$ cat src/rtl/sdhci_dat_xfer_ctrl.sv
// SDHCI data-transfer sequencer: block-by-block buffer/data-line handshakes and present-state flags.
// Optional feature macro: SDHCI_AUTO_CMD12_EN (auto CMD12 request at the end of a multi-block run).

package sdhci_dat_xfer_pkg;
    typedef struct packed {
        logic [15:0] d;
        logic        de;
    } writable_reg_t;
endpackage

module sdhci_dat_xfer_ctrl
    import sdhci_dat_xfer_pkg::*;
(
    input  logic          clk_i,
    input  logic          rst_i,
    input  logic          abort_i,
    input  logic          start_i,
    input  logic          dir_read_i,
    input  logic          multi_block_i,
    input  logic          block_count_enable_i,
    input  logic          auto_cmd12_enable_i,
    input  logic [15:0]   block_count_i,
    input  logic [11:0]   block_size_i,
    input  logic          word_access_i,
    input  logic          line_block_done_i,
    input  logic          line_error_i,
    output logic          line_start_o,
    output logic          read_transfer_active_o,
    output logic          write_transfer_active_o,
    output logic          buffer_read_enable_o,
    output logic          buffer_write_enable_o,
    output writable_reg_t block_count_o,
    output logic          auto_cmd12_req_o
);

    typedef enum logic [2:0] {
        StIdle,
        StWrBuf,
        StWrLine,
        StRdLine,
        StRdBuf,
        StFinish
    } state_e;

    state_e        state_q, state_d;
    logic          dir_read_q, dir_read_d;
    logic          multi_q, multi_d;
    logic          bce_q, bce_d;
    logic [15:0]   remaining_q, remaining_d;
    logic [10:0]   words_q, words_d;
    logic [10:0]   word_cnt_q, word_cnt_d;
    logic          line_start_q, line_start_d;
    writable_reg_t bc_q, bc_d;
    logic          acmd_req_q, acmd_req_d;
    logic          acmd_en_q, acmd_en_d;

    logic start_ok;
    logic block_done;
    logic is_last;
    logic last_word;

    assign start_ok = start_i && (block_size_i != 12'd0) &&
                      !(multi_block_i && block_count_enable_i && (block_count_i == 16'd0));
    // Unbounded multi-block (count enable off) never reaches a last block.
    assign is_last   = !multi_q || (bce_q && (remaining_q == 16'd1));
    assign last_word = (11'(word_cnt_q + 11'd1) == words_q);

    always_comb begin
        state_d      = state_q;
        dir_read_d   = dir_read_q;
        multi_d      = multi_q;
        bce_d        = bce_q;
        remaining_d  = remaining_q;
        words_d      = words_q;
        word_cnt_d   = word_cnt_q;
        acmd_en_d    = acmd_en_q;
        bc_d.d       = bc_q.d;
        bc_d.de      = 1'b0;
        acmd_req_d   = 1'b0;
        line_start_d = 1'b0;
        block_done   = 1'b0;

        unique case (state_q)
            StIdle: begin
                if (start_ok) begin
                    dir_read_d  = dir_read_i;
                    multi_d     = multi_block_i;
                    bce_d       = block_count_enable_i;
`ifdef SDHCI_AUTO_CMD12_EN
                    acmd_en_d   = auto_cmd12_enable_i;
`endif
                    remaining_d = block_count_i;
                    words_d     = 11'((13'(block_size_i) + 13'd3) >> 2);
                    word_cnt_d  = 11'd0;
                    state_d     = dir_read_i ? StRdLine : StWrBuf;
                end
            end
            StWrBuf: begin
                if (word_access_i) begin
                    if (last_word) begin
                        word_cnt_d = 11'd0;
                        state_d    = StWrLine;
                    end else begin
                        word_cnt_d = 11'(word_cnt_q + 11'd1);
                    end
                end
            end
            StWrLine: begin
                if (line_block_done_i) begin
                    block_done = 1'b1;
                end
            end
            StRdLine: begin
                if (line_block_done_i) begin
                    word_cnt_d = 11'd0;
                    state_d    = StRdBuf;
                end
            end
            StRdBuf: begin
                if (word_access_i) begin
                    if (last_word) begin
                        word_cnt_d = 11'd0;
                        block_done = 1'b1;
                    end else begin
                        word_cnt_d = 11'(word_cnt_q + 11'd1);
                    end
                end
            end
            StFinish: begin
                state_d = StIdle;
            end
            default: begin
                state_d = StIdle;
            end
        endcase

        if (block_done) begin
            if (bce_q) begin
                bc_d.d      = 16'(remaining_q - 16'd1);
                bc_d.de     = 1'b1;
                remaining_d = 16'(remaining_q - 16'd1);
            end
            if (is_last) begin
                state_d = StFinish;
            end else begin
                state_d = dir_read_q ? StRdLine : StWrBuf;
            end
        end

        // A line error overrides any completion in the same cycle.
        if ((state_q != StIdle) && line_error_i) begin
            state_d     = StIdle;
            bc_d.d      = bc_q.d;
            bc_d.de     = 1'b0;
            remaining_d = remaining_q;
            word_cnt_d  = 11'd0;
        end

        line_start_d = ((state_d == StWrLine) || (state_d == StRdLine)) && (state_d != state_q);

`ifdef SDHCI_AUTO_CMD12_EN
        acmd_req_d = (state_d == StFinish) && (state_q != StFinish) && multi_q && acmd_en_q;
`endif
    end

`ifndef SDHCI_AUTO_CMD12_EN
    logic unused_auto_cmd12_enable;
    assign unused_auto_cmd12_enable = auto_cmd12_enable_i;
`endif

    always_ff @(posedge clk_i) begin
        if (rst_i || abort_i) begin
            state_q      <= StIdle;
            dir_read_q   <= 1'b0;
            multi_q      <= 1'b0;
            bce_q        <= 1'b0;
            remaining_q  <= 16'd0;
            words_q      <= 11'd0;
            word_cnt_q   <= 11'd0;
            line_start_q <= 1'b0;
            bc_q         <= '0;
            acmd_req_q   <= 1'b0;
            acmd_en_q    <= 1'b0;
        end else begin
            state_q      <= state_d;
            dir_read_q   <= dir_read_d;
            multi_q      <= multi_d;
            bce_q        <= bce_d;
            remaining_q  <= remaining_d;
            words_q      <= words_d;
            word_cnt_q   <= word_cnt_d;
            line_start_q <= line_start_d;
            bc_q         <= bc_d;
            acmd_req_q   <= acmd_req_d;
            acmd_en_q    <= acmd_en_d;
        end
    end

    assign line_start_o            = line_start_q;
    assign block_count_o           = bc_q;
    assign auto_cmd12_req_o        = acmd_req_q;
    assign buffer_write_enable_o   = (state_q == StWrBuf);
    assign buffer_read_enable_o    = (state_q == StRdBuf);
    assign read_transfer_active_o  = (state_q == StRdLine) || (state_q == StRdBuf) ||
                                     ((state_q == StFinish) && dir_read_q);
    assign write_transfer_active_o = (state_q == StWrBuf) || (state_q == StWrLine) ||
                                     ((state_q == StFinish) && !dir_read_q);

endmodule

$ cat config.mk
export PLATFORM = asap7
export DESIGN_NAME = sdhci_dat_xfer_ctrl
export DESIGN_NICKNAME = d
export VERILOG_FILES = /design/src/rtl/sdhci_dat_xfer_ctrl.sv
export SDC_FILE = /design/constraint.sdc
export NUM_CORES = 1
export LEC_CHECK = 0
export BUFFER_PORTS_ARGS = -buffer_cell BUFx2_ASAP7_75t_R
export CAP_MARGIN = 20
export CELL_PAD_IN_SITES_DETAIL_PLACEMENT = 1
export CELL_PAD_IN_SITES_GLOBAL_PLACEMENT = 2
export CORE_AREA = 1 1 19.4 10.5
export CORNER = BC
export CTS_CLUSTER_SIZE = 25
export DETAILED_ROUTE_END_ITERATION = 10
export DIE_AREA = 0 0 20.4 11.5
export PLACE_DENSITY = 0.87
export REMOVE_ABC_BUFFERS = 1
export SYNTH_ARGS = -nofsm -noshare
export SYNTH_HDL_FRONTEND = slang
export SYNTH_SLANG_ARGS = --single-unit
$ cat constraint.sdc
# times in ps, capacitances in fF
create_clock -name clk_i -period 300 [get_ports clk_i]
set_clock_uncertainty 10 [all_clocks]
set_input_delay 30 -clock clk_i [delete_from_list [all_inputs] [get_ports clk_i]]
set_output_delay 30 -clock clk_i [all_outputs]
set_load 2 [all_outputs]
Word-level counts from Yosys, hierarchy flattened
Cells that the tools add are included.
- add/sub/neg operators: 3
- equality and inequality tests: 13
- multiplexer cells: 24
- bitwise operators: 2
- reduce and logical (&&, ||, !) cells: 31
- operator list (kind ; count):
    $mux W16 ; 4
    $mux W11 ; 4
    $pmux W11 S3 ; 1
    $mux W3 ; 7
    $eq A16 B1 Y1 const B ; 1
    $logic_not A16 Y1 ; 1
    $sub A16 B1 Y16 const B ; 1
    $add A12 B2 Y13 const B ; 1
    $eq A3 B2 Y1 const B ; 4
    $pmux W3 S4 ; 1
    $reduce_bool A12 Y1 ; 1
    $add A11 B1 Y11 const B ; 1
    $eq A11 B11 Y1 ; 1
    $logic_and A1 B1 Y1 ; 9
    $logic_or A1 B1 Y1 ; 7
    $eq A3 B3 Y1 const B ; 2
    $reduce_bool A3 Y1 ; 2
    $reduce_or A2 Y1 ; 3
    $mux W1 ; 4
    $mux W2 ; 2
    $ne A2 B2 Y1 const B ; 2
    $reduce_and A4 Y1 ; 1
    $eq A3 B1 Y1 const B ; 1
    $logic_not A1 Y1 ; 3
    other kinds (8) ; 9
- register bits after elaboration: 62
- input bits: 39
- output and inout bits: 23
- logic and storage cells: 83

Depth between registers and ports, before layout
Gate-level depths: netlist of the first run.
- depth in word-level cells: 11
- mapped depth: 10
- gate-level depth less buffers: 8

Least setup slack after synthesis of the first run
Ideal clock, no wire load.
- path kind: register -> register
- start point: reg word_cnt_q[0]
- end point: reg bc_q (netlist bit block_count_o[12])
- setup time: 15.0 ps
- arrival: 281.2 ps
- setup slack: -6.2 ps
- cell stages (with the launch flop): 11
- clock period less this slack: 306.2 ps
- cell sequence: DFFHQNx1 -> OR4x1 -> BUFx6f -> OR4x1 -> XNOR2x2 -> OAI21x1 -> OR4x2 -> AOI21x1 -> BUFx3 -> AND3x1 -> OR2x2
- longest elaborated chain between the ends: 6
- ends and longest elaborated chain (item ; line ; source):
    start, declared ; 51 ; logic [10:0] word_cnt_q, word_cnt_d;
    start signal, assigned ; 191 ; word_cnt_q <= word_cnt_d;
    $add A11 B1 Y11 ; 66 ; assign last_word = (11'(word_cnt_q + 11'd1) == words_q);
    $eq A11 B11 Y1 ; 66 ;
    $mux W1 ; 121 ; if (last_word) begin
    $mux W1 ; 120 ; if (word_access_i) begin
    $pmux W1 S2 ; 83 ; unique case (state_q)
    $reduce_and A3 Y1 (no line) ; - ;
    end signal, assigned ; 181 ; bc_q <= '0;
    end signal, assigned ; 193 ; bc_q <= bc_d;
    end, declared ; 53 ; writable_reg_t bc_q, bc_d;
No other way between the ends.
A chain may end at the register's enable or synchronous reset.

Worst setup path after layout of the first run
- start point: reg word_cnt_q[3]
- end point: reg bc_q (netlist bit block_count_o[15])
The elaborated chain is that of the path after synthesis.

==> impl_metrics.tcl, run 1 <==
set metrics [dict create \
    yosysUniqueCellTypes 41 \
    synth_area_per_cell_um2 0.125 \
    crit_chain "OR4x1, BUFx3, XNOR2x2, NAND2x1, OR3x1, OR4x2, AO21x2, BUFx6f, AND3x1, OR2x2" \
    dpl_cell_area_um2 62.9 \
    internal_power_mw 0.565 \
    grt_usage_pct 6.78 \
    wl_m3_um 588 \
    synth_simple_gate_area_share_pct 26.5 \
    finalSetupTns_ps 0 \
    clk_latency_ps 48 \
    drive_gt1_share_pct 44.2 \
    required_ps 334 \
    worstPathArrival_ps 327 \
    finalHoldViolCount 0 \
    antenna_cells 0 \
    synth_compound_area_share_pct 23.0 \
    rsz0062_at_grt "false" \
    grt_pass1_vias 4300 \
    status "finished clean" \
    reg2reg_to "block_count_o[15]" \
    dieHeight_um 11.5 \
    multi_input_area_um2 34.3 \
    area_growth_pct 14.9 \
    syn_area_um2 56.8 \
    core-area_um2 169 \
    max-cap-violations 0 \
    r2r_cells 10 \
    synthFlopType "DFFHQNx1" \
    first_pass_iters 4 \
    fin_cells 597 \
    post-dp-hpwl_um 956 \
    crit_family "simple AND/OR/NAND/NOR gates" \
    synth-adder-area-share_pct 0 \
    root_buffer "BUFx4" \
    ys_ff_latch 62 \
    grt_overflow 0 \
    ys_seq_area_share_pct 31.8 \
    holdWs_ps 2.18 \
    portBuffers 59 \
    ys_top_cells_by_area "DFFHQNx1, XNOR2x2, OA211x2" \
    synthArstFlopShare_pct 0 \
    route.m4.wl_um 94 \
    p_clk_share_pct 35.3 \
    final_common_cell "BUFx2" \
    slew_headroom_pct 76.7 \
    start_util_pct 33.7 \
    crit_path_end_kind "flop" \
    die_x_um 20.4 \
    yosysTopAreaCell "DFFHQNx1" \
    place_inst 576 \
    hold_end "remaining_q[0]" \
    postRouteAntennaNets 0 \
    wl_um 1260 \
    reg2reg_from "word_cnt_q[3]" \
    viasPerCell 7.26 \
    path_buf_inv 2 \
    fin_nets 563 \
    cts.sinks 62 \
    cp_slowest_cell "DFFHQNx1" \
    cts_buffers 9 \
    worstPathMaxFanout 6 \
    fmax_ghz 3.42 \
    grt_max_degree 31 \
    rows 34 \
    worst_setup_path_start_kind "flop" \
    period_needed_ps 292 \
    highest_layer "M5" \
    p_leak_nw 45.5 \
    final_util_pct 38.7 \
    synth_comb_area_leader "simple AND/OR/NAND/NOR gates" \
    reg2reg_slack_ps 8 \
    drc 0 \
    postLayoutCellArea_um2 65.3 \
    p_seq_share_pct 42.3 \
    cts_tree "built" \
    fin_crit_sh_pct 97.4 \
    regArea_um2 18.1 \
    cpPeakStageDelay_ps 41 \
    drv_slew 0 \
    dieArea_um2 235 \
    synth-xor-area-share_pct 10.8 \
    layout_common_cells "BUFx2, DFFHQNx1, INVx1, AND3x1, OA211x2" \
    io_pins 62 \
    worstHoldPathCells 3 \
    yosysWarnings 1 \
    switching_share_pct 28.0 \
    ir_drop_mv 2.81 \
    post_drt_wl_per_cell_um 2.12 \
    clkTransAtPathRegs_ps 16 \
    grt_pass1_wl_um 2050 \
    hold_path.startpoint "block_count_i[0]" \
    clock_path_buffers 2 \
    setup_viol 0 \
    htree_levels 3 \
    pwr-share-comb_pct 22.4 \
    wl_m2_um 529 \
    tightestPinTransition_ps 74.5 \
    p_per_area_nw_per_um2 12000 \
    synth_top_area_share_pct 31.8 \
    vias 4334 \
    drtIter0Drc 133 \
    p_sw_mw 0.219 \
    nFillCells 1062 \
    hp-class "primary input to flop" \
    netlist_instances 455 \
    worstSetupPathType "flop to flop" \
    gp_congestion 0.533 \
]
layout make-up:
cell class	instances	area share (%)
repair buffers	85	10.3
multi-input cells	315	52.5
clock inverters	3	0.424
clock buffers	13	2.59
tie cells	1	0.0670
flip-flops and latches	62	27.7
inverters	50	3.37
well taps	68	3.04
registers in the layout, summed over array words and instances (netlist names), 3 cells and up:
signal and count:
state_q 3, remaining_q 16, words_q 11, block_count_o 17, word_cnt_q 11
logic make-up (layout without fill, tap and decap cells):
| kind of cell | Yosys count | after routing |
|---|---|---|
| AND/OR/NAND/NOR | 164 | 164 |
| AO/OA/AOI/OAI | 113 | 113 |
| buffers and inverters | 77 | 151 |
| flip-flops | 62 | 62 |
| XOR/XNOR | 38 | 38 |
| other | 1 | 1 |
power by group through the flow:
| stage | clock (mW) | combinational [mW] | sequential (mW) |
|---|---|---|---|
| floorplan | 0 | 0.137 | 0.343 |
| global placement | 0 | 0.174 | 0.343 |
| detailed placement | 0 | 0.175 | 0.343 |
| CTS | 0.280 | 0.176 | 0.332 |
| global route | 0.291 | 0.184 | 0.332 |
| finish | 0.277 | 0.176 | 0.332 |
metal layers:
layer	track usage (%)	up-vias
M4	2.28	50
M5	2.13	0
M2	15.7	2351
M1	-	1735
M3	13.1	198
M6	0	0
M7	0	-
timing repair:
action	4_1_cts	5_1_grt
endpoints found under the setup margin	0	4
resized for setup	0	0
hold endpoints to repair	4	0
setup buffers	0	1
hold buffers	4	0
worst min-delay path: stages:
cell and delay, ps:
BUFx2 12, AO32x1 14, OA21x2 16
cells in the mapped netlist, drive strengths merged (8+ instances only):
cell type	n
AO21	22
XNOR2	30
OAI21	9
BUF	27
NAND2	26
OA211	38
OA21	15
DFFHQN	62
AND3	50
OR4	13
AO221	15
AND2	19
OR3	21
NOR2	9
XOR2	8
OR2	15
INV	50
through the flow:
step                power [mW]  setup slack (ps)
floorplan                0.480             -7.05
global placement         0.517              7.71
detailed placement       0.518              6.76
CTS                      0.788              4.67
global route             0.807              3.44
finish                   0.784              7.78
worst max-delay path by stage:
stage	from	to	slack [ps]	cells after the start
after floorplan	word_cnt_q[0]	block_count_o[10]	-7	8
after global placement	word_cnt_q[3]	block_count_o[15]	8	10
after detailed placement	word_cnt_q[2]	block_count_o[15]	7	10
after CTS	word_cnt_q[3]	block_count_o[15]	5	10
after global routing	word_cnt_q[3]	block_count_o[12]	3	10
final	word_cnt_q[3]	block_count_o[15]	8	10
Power figures use the tool's default switching activity.
==> run 2: changes to the inputs <==
- CORE_AREA: 1 1 19.4 10.5 -> 1 1 18 9.8
- DIE_AREA: 0 0 20.4 11.5 -> 0 0 19 10.8
- PLACE_DENSITY: 0.87 -> 0.94
- SLEW_MARGIN: unset -> 10
- clock period: 300 -> 350 ps (I/O delays scaled with it)
==> run 2 against run 1 <==
  * Sequential power down 14%
  * First-iteration DRC count fell by 4.5%
  * Worst setup slack better by 25 ps
  * Final cell count fell by 3.2%
  * Global-route usage is 1.5 points higher
  * Via count up 2.2%
  * Sequential share of layout area up 0.57 points
==> impl_metrics.tcl, run 2 (synthesis results as in run 1) <==
set metrics [dict create \
    viasPerCell 7.66 \
    startpoint "word_cnt_q[2]" \
    worst_setup_path_start_kind "flop" \
    first_pass_iters 6 \
    start_util_pct 38.8 \
    crit_chain "OR4x1, OR4x1, XNOR2x2, OAI21x1, OR4x2, AOI21x1, AND3x1, OR2x2" \
    worstSetupPathType "flop to flop" \
    fmax_ghz 3.16 \
    p_per_area_nw_per_um2 10900 \
    nFillCells 962 \
    holdWs_ps 9.14 \
    crit_top_cell "OR4x1" \
    area_growth_pct 12.6 \
    finalHoldViolCount 0 \
    crit_family "simple AND/OR/NAND/NOR gates" \
    wl_um 1350 \
    cts.sinks 62 \
    fin_crit_sh_pct 90.5 \
    portBuffers 59 \
    htree_levels 3 \
    fin_nets 548 \
    die_x_um 19 \
    io_pins 62 \
    tightestPinTransition_ps 115 \
    final_common_cell "BUFx2" \
    cpPeakStageDelay_ps 49 \
    finalSetupTns_ps 0 \
    rows 32 \
    worstPathArrival_ps 346 \
    post_drt_wl_per_cell_um 2.34 \
    cts_buffers 9 \
    required_ps 380 \
    slew_headroom_pct 64.1 \
    largest_register_ffs 17 \
    setup_viol 0 \
    grt_pass1_wl_um 2120 \
    core-area_um2 147 \
    postRouteAntennaNets 0 \
    grt_pass1_vias 4139 \
    ir_drop_mv 2.14 \
    dieHeight_um 10.8 \
    worstPathMaxFanout 14 \
    drive_gt1_share_pct 42.6 \
    status "finished clean" \
    drtIter0Drc 127 \
    grt_overflow 0 \
    clock_path_buffers 2 \
    max-cap-violations 0 \
    drc 0 \
    cp_slowest_cell "OR4x1" \
    gp_congestion 0.560 \
    grt_usage_pct 8.31 \
    path_buf_inv 0 \
    layout_common_cells "BUFx2, DFFHQNx1, INVx1, AND3x1, OA211x2" \
    clkTransAtPathRegs_ps 16 \
    hold_path.startpoint "block_count_i[0]" \
    vias 4428 \
    dieArea_um2 205 \
    clk_latency_ps 47 \
    post-dp-hpwl_um 1020 \
    p_leak_nw 43.6 \
    reg2reg_from "word_cnt_q[2]" \
    root_buffer "BUFx4" \
    rsz0062_at_grt "false" \
    drv_slew 0 \
    cts_tree "built" \
    period_needed_ps 317 \
    grt_max_degree 35 \
    hp-class "primary input to flop" \
    crit_path_end_kind "flop" \
    antenna_cells 0 \
]
[run 2: layout make-up]
type                    instances  area, um2  area share (%)
multi-input cells             315       34.3            53.6
flip-flops and latches         62       18.1            28.3
inverters                      50       2.20            3.44
clock buffers                  16       2.25            3.51
tie cells                       1     0.0437          0.0684
well taps                      64       1.87            2.92
repair buffers                 70       5.28            8.25
[run 2: worst register-to-register path, stage delays in order (launching register included)]
cell and delay (ps):
DFFHQNx1 46, OR4x1 49, OR4x1 41, XNOR2x2 27
OAI21x1 14, OR4x2 39, AOI21x1 39, AND3x1 30
OR2x2 15
[run 2: timing repair]
item                                    in CTS  in global routing
gates resized for setup                      0                  0
endpoints found under the setup margin       0                  0
setup buffers                                0                  0
hold buffers                                 3                  0
hold endpoints to repair                     3                  0
[run 2: path summary, 6_finish.rpt]
check / to / slack [ps] / cells past startpoint
setup / recovery: block_count_o[15] / 33 / 8
hold / removal: remaining_q[0] / 9 / 3
setup reg to reg: block_count_o[15] / 33 / 8
hold reg to reg: block_count_o[9] / 33 / 2
[run 2: power by group]
part	total (mW)	internal, mW	leakage (nW)	switching, mW
clock	0.265	0.161	1.90	0.104
sequential	0.286	0.276	10.2	0.00952
combinational	0.148	0.0773	31.5	0.0711
[run 2: routing by layer]
| layer | vias up | wire length, um | track usage (%) |
|---|---|---|---|
| M1 | 1705 | - | - |
| M2 | 2386 | 631 | 21.6 |
| M3 | 288 | 548 | 14.3 |
| M4 | 49 | 137 | 2.73 |
| M5 | 0 | 35 | 1.91 |
| M6 | 0 | 0 | 0 |
| M7 | - | 0 | 0 |
[run 2: metrics by stage]
| stage | cells | instance area [um2] | setup slack [ps] | utilization (%) | power (mW) |
|---|---|---|---|---|---|
| global route | 578 | 64.0 | 21.6 | 43.7 | 0.716 |
| CTS | 578 | 64.0 | 32.8 | 43.7 | 0.701 |
| finish | 578 | 64.0 | 33.2 | 43.7 | 0.700 |
| global placement | 559 | 61.5 | 31.7 | 42.0 | 0.440 |
| detailed placement | 559 | 61.5 | 30.9 | 42.0 | 0.442 |
| floorplan | 428 | 54.6 | 43.0 | - | 0.411 |
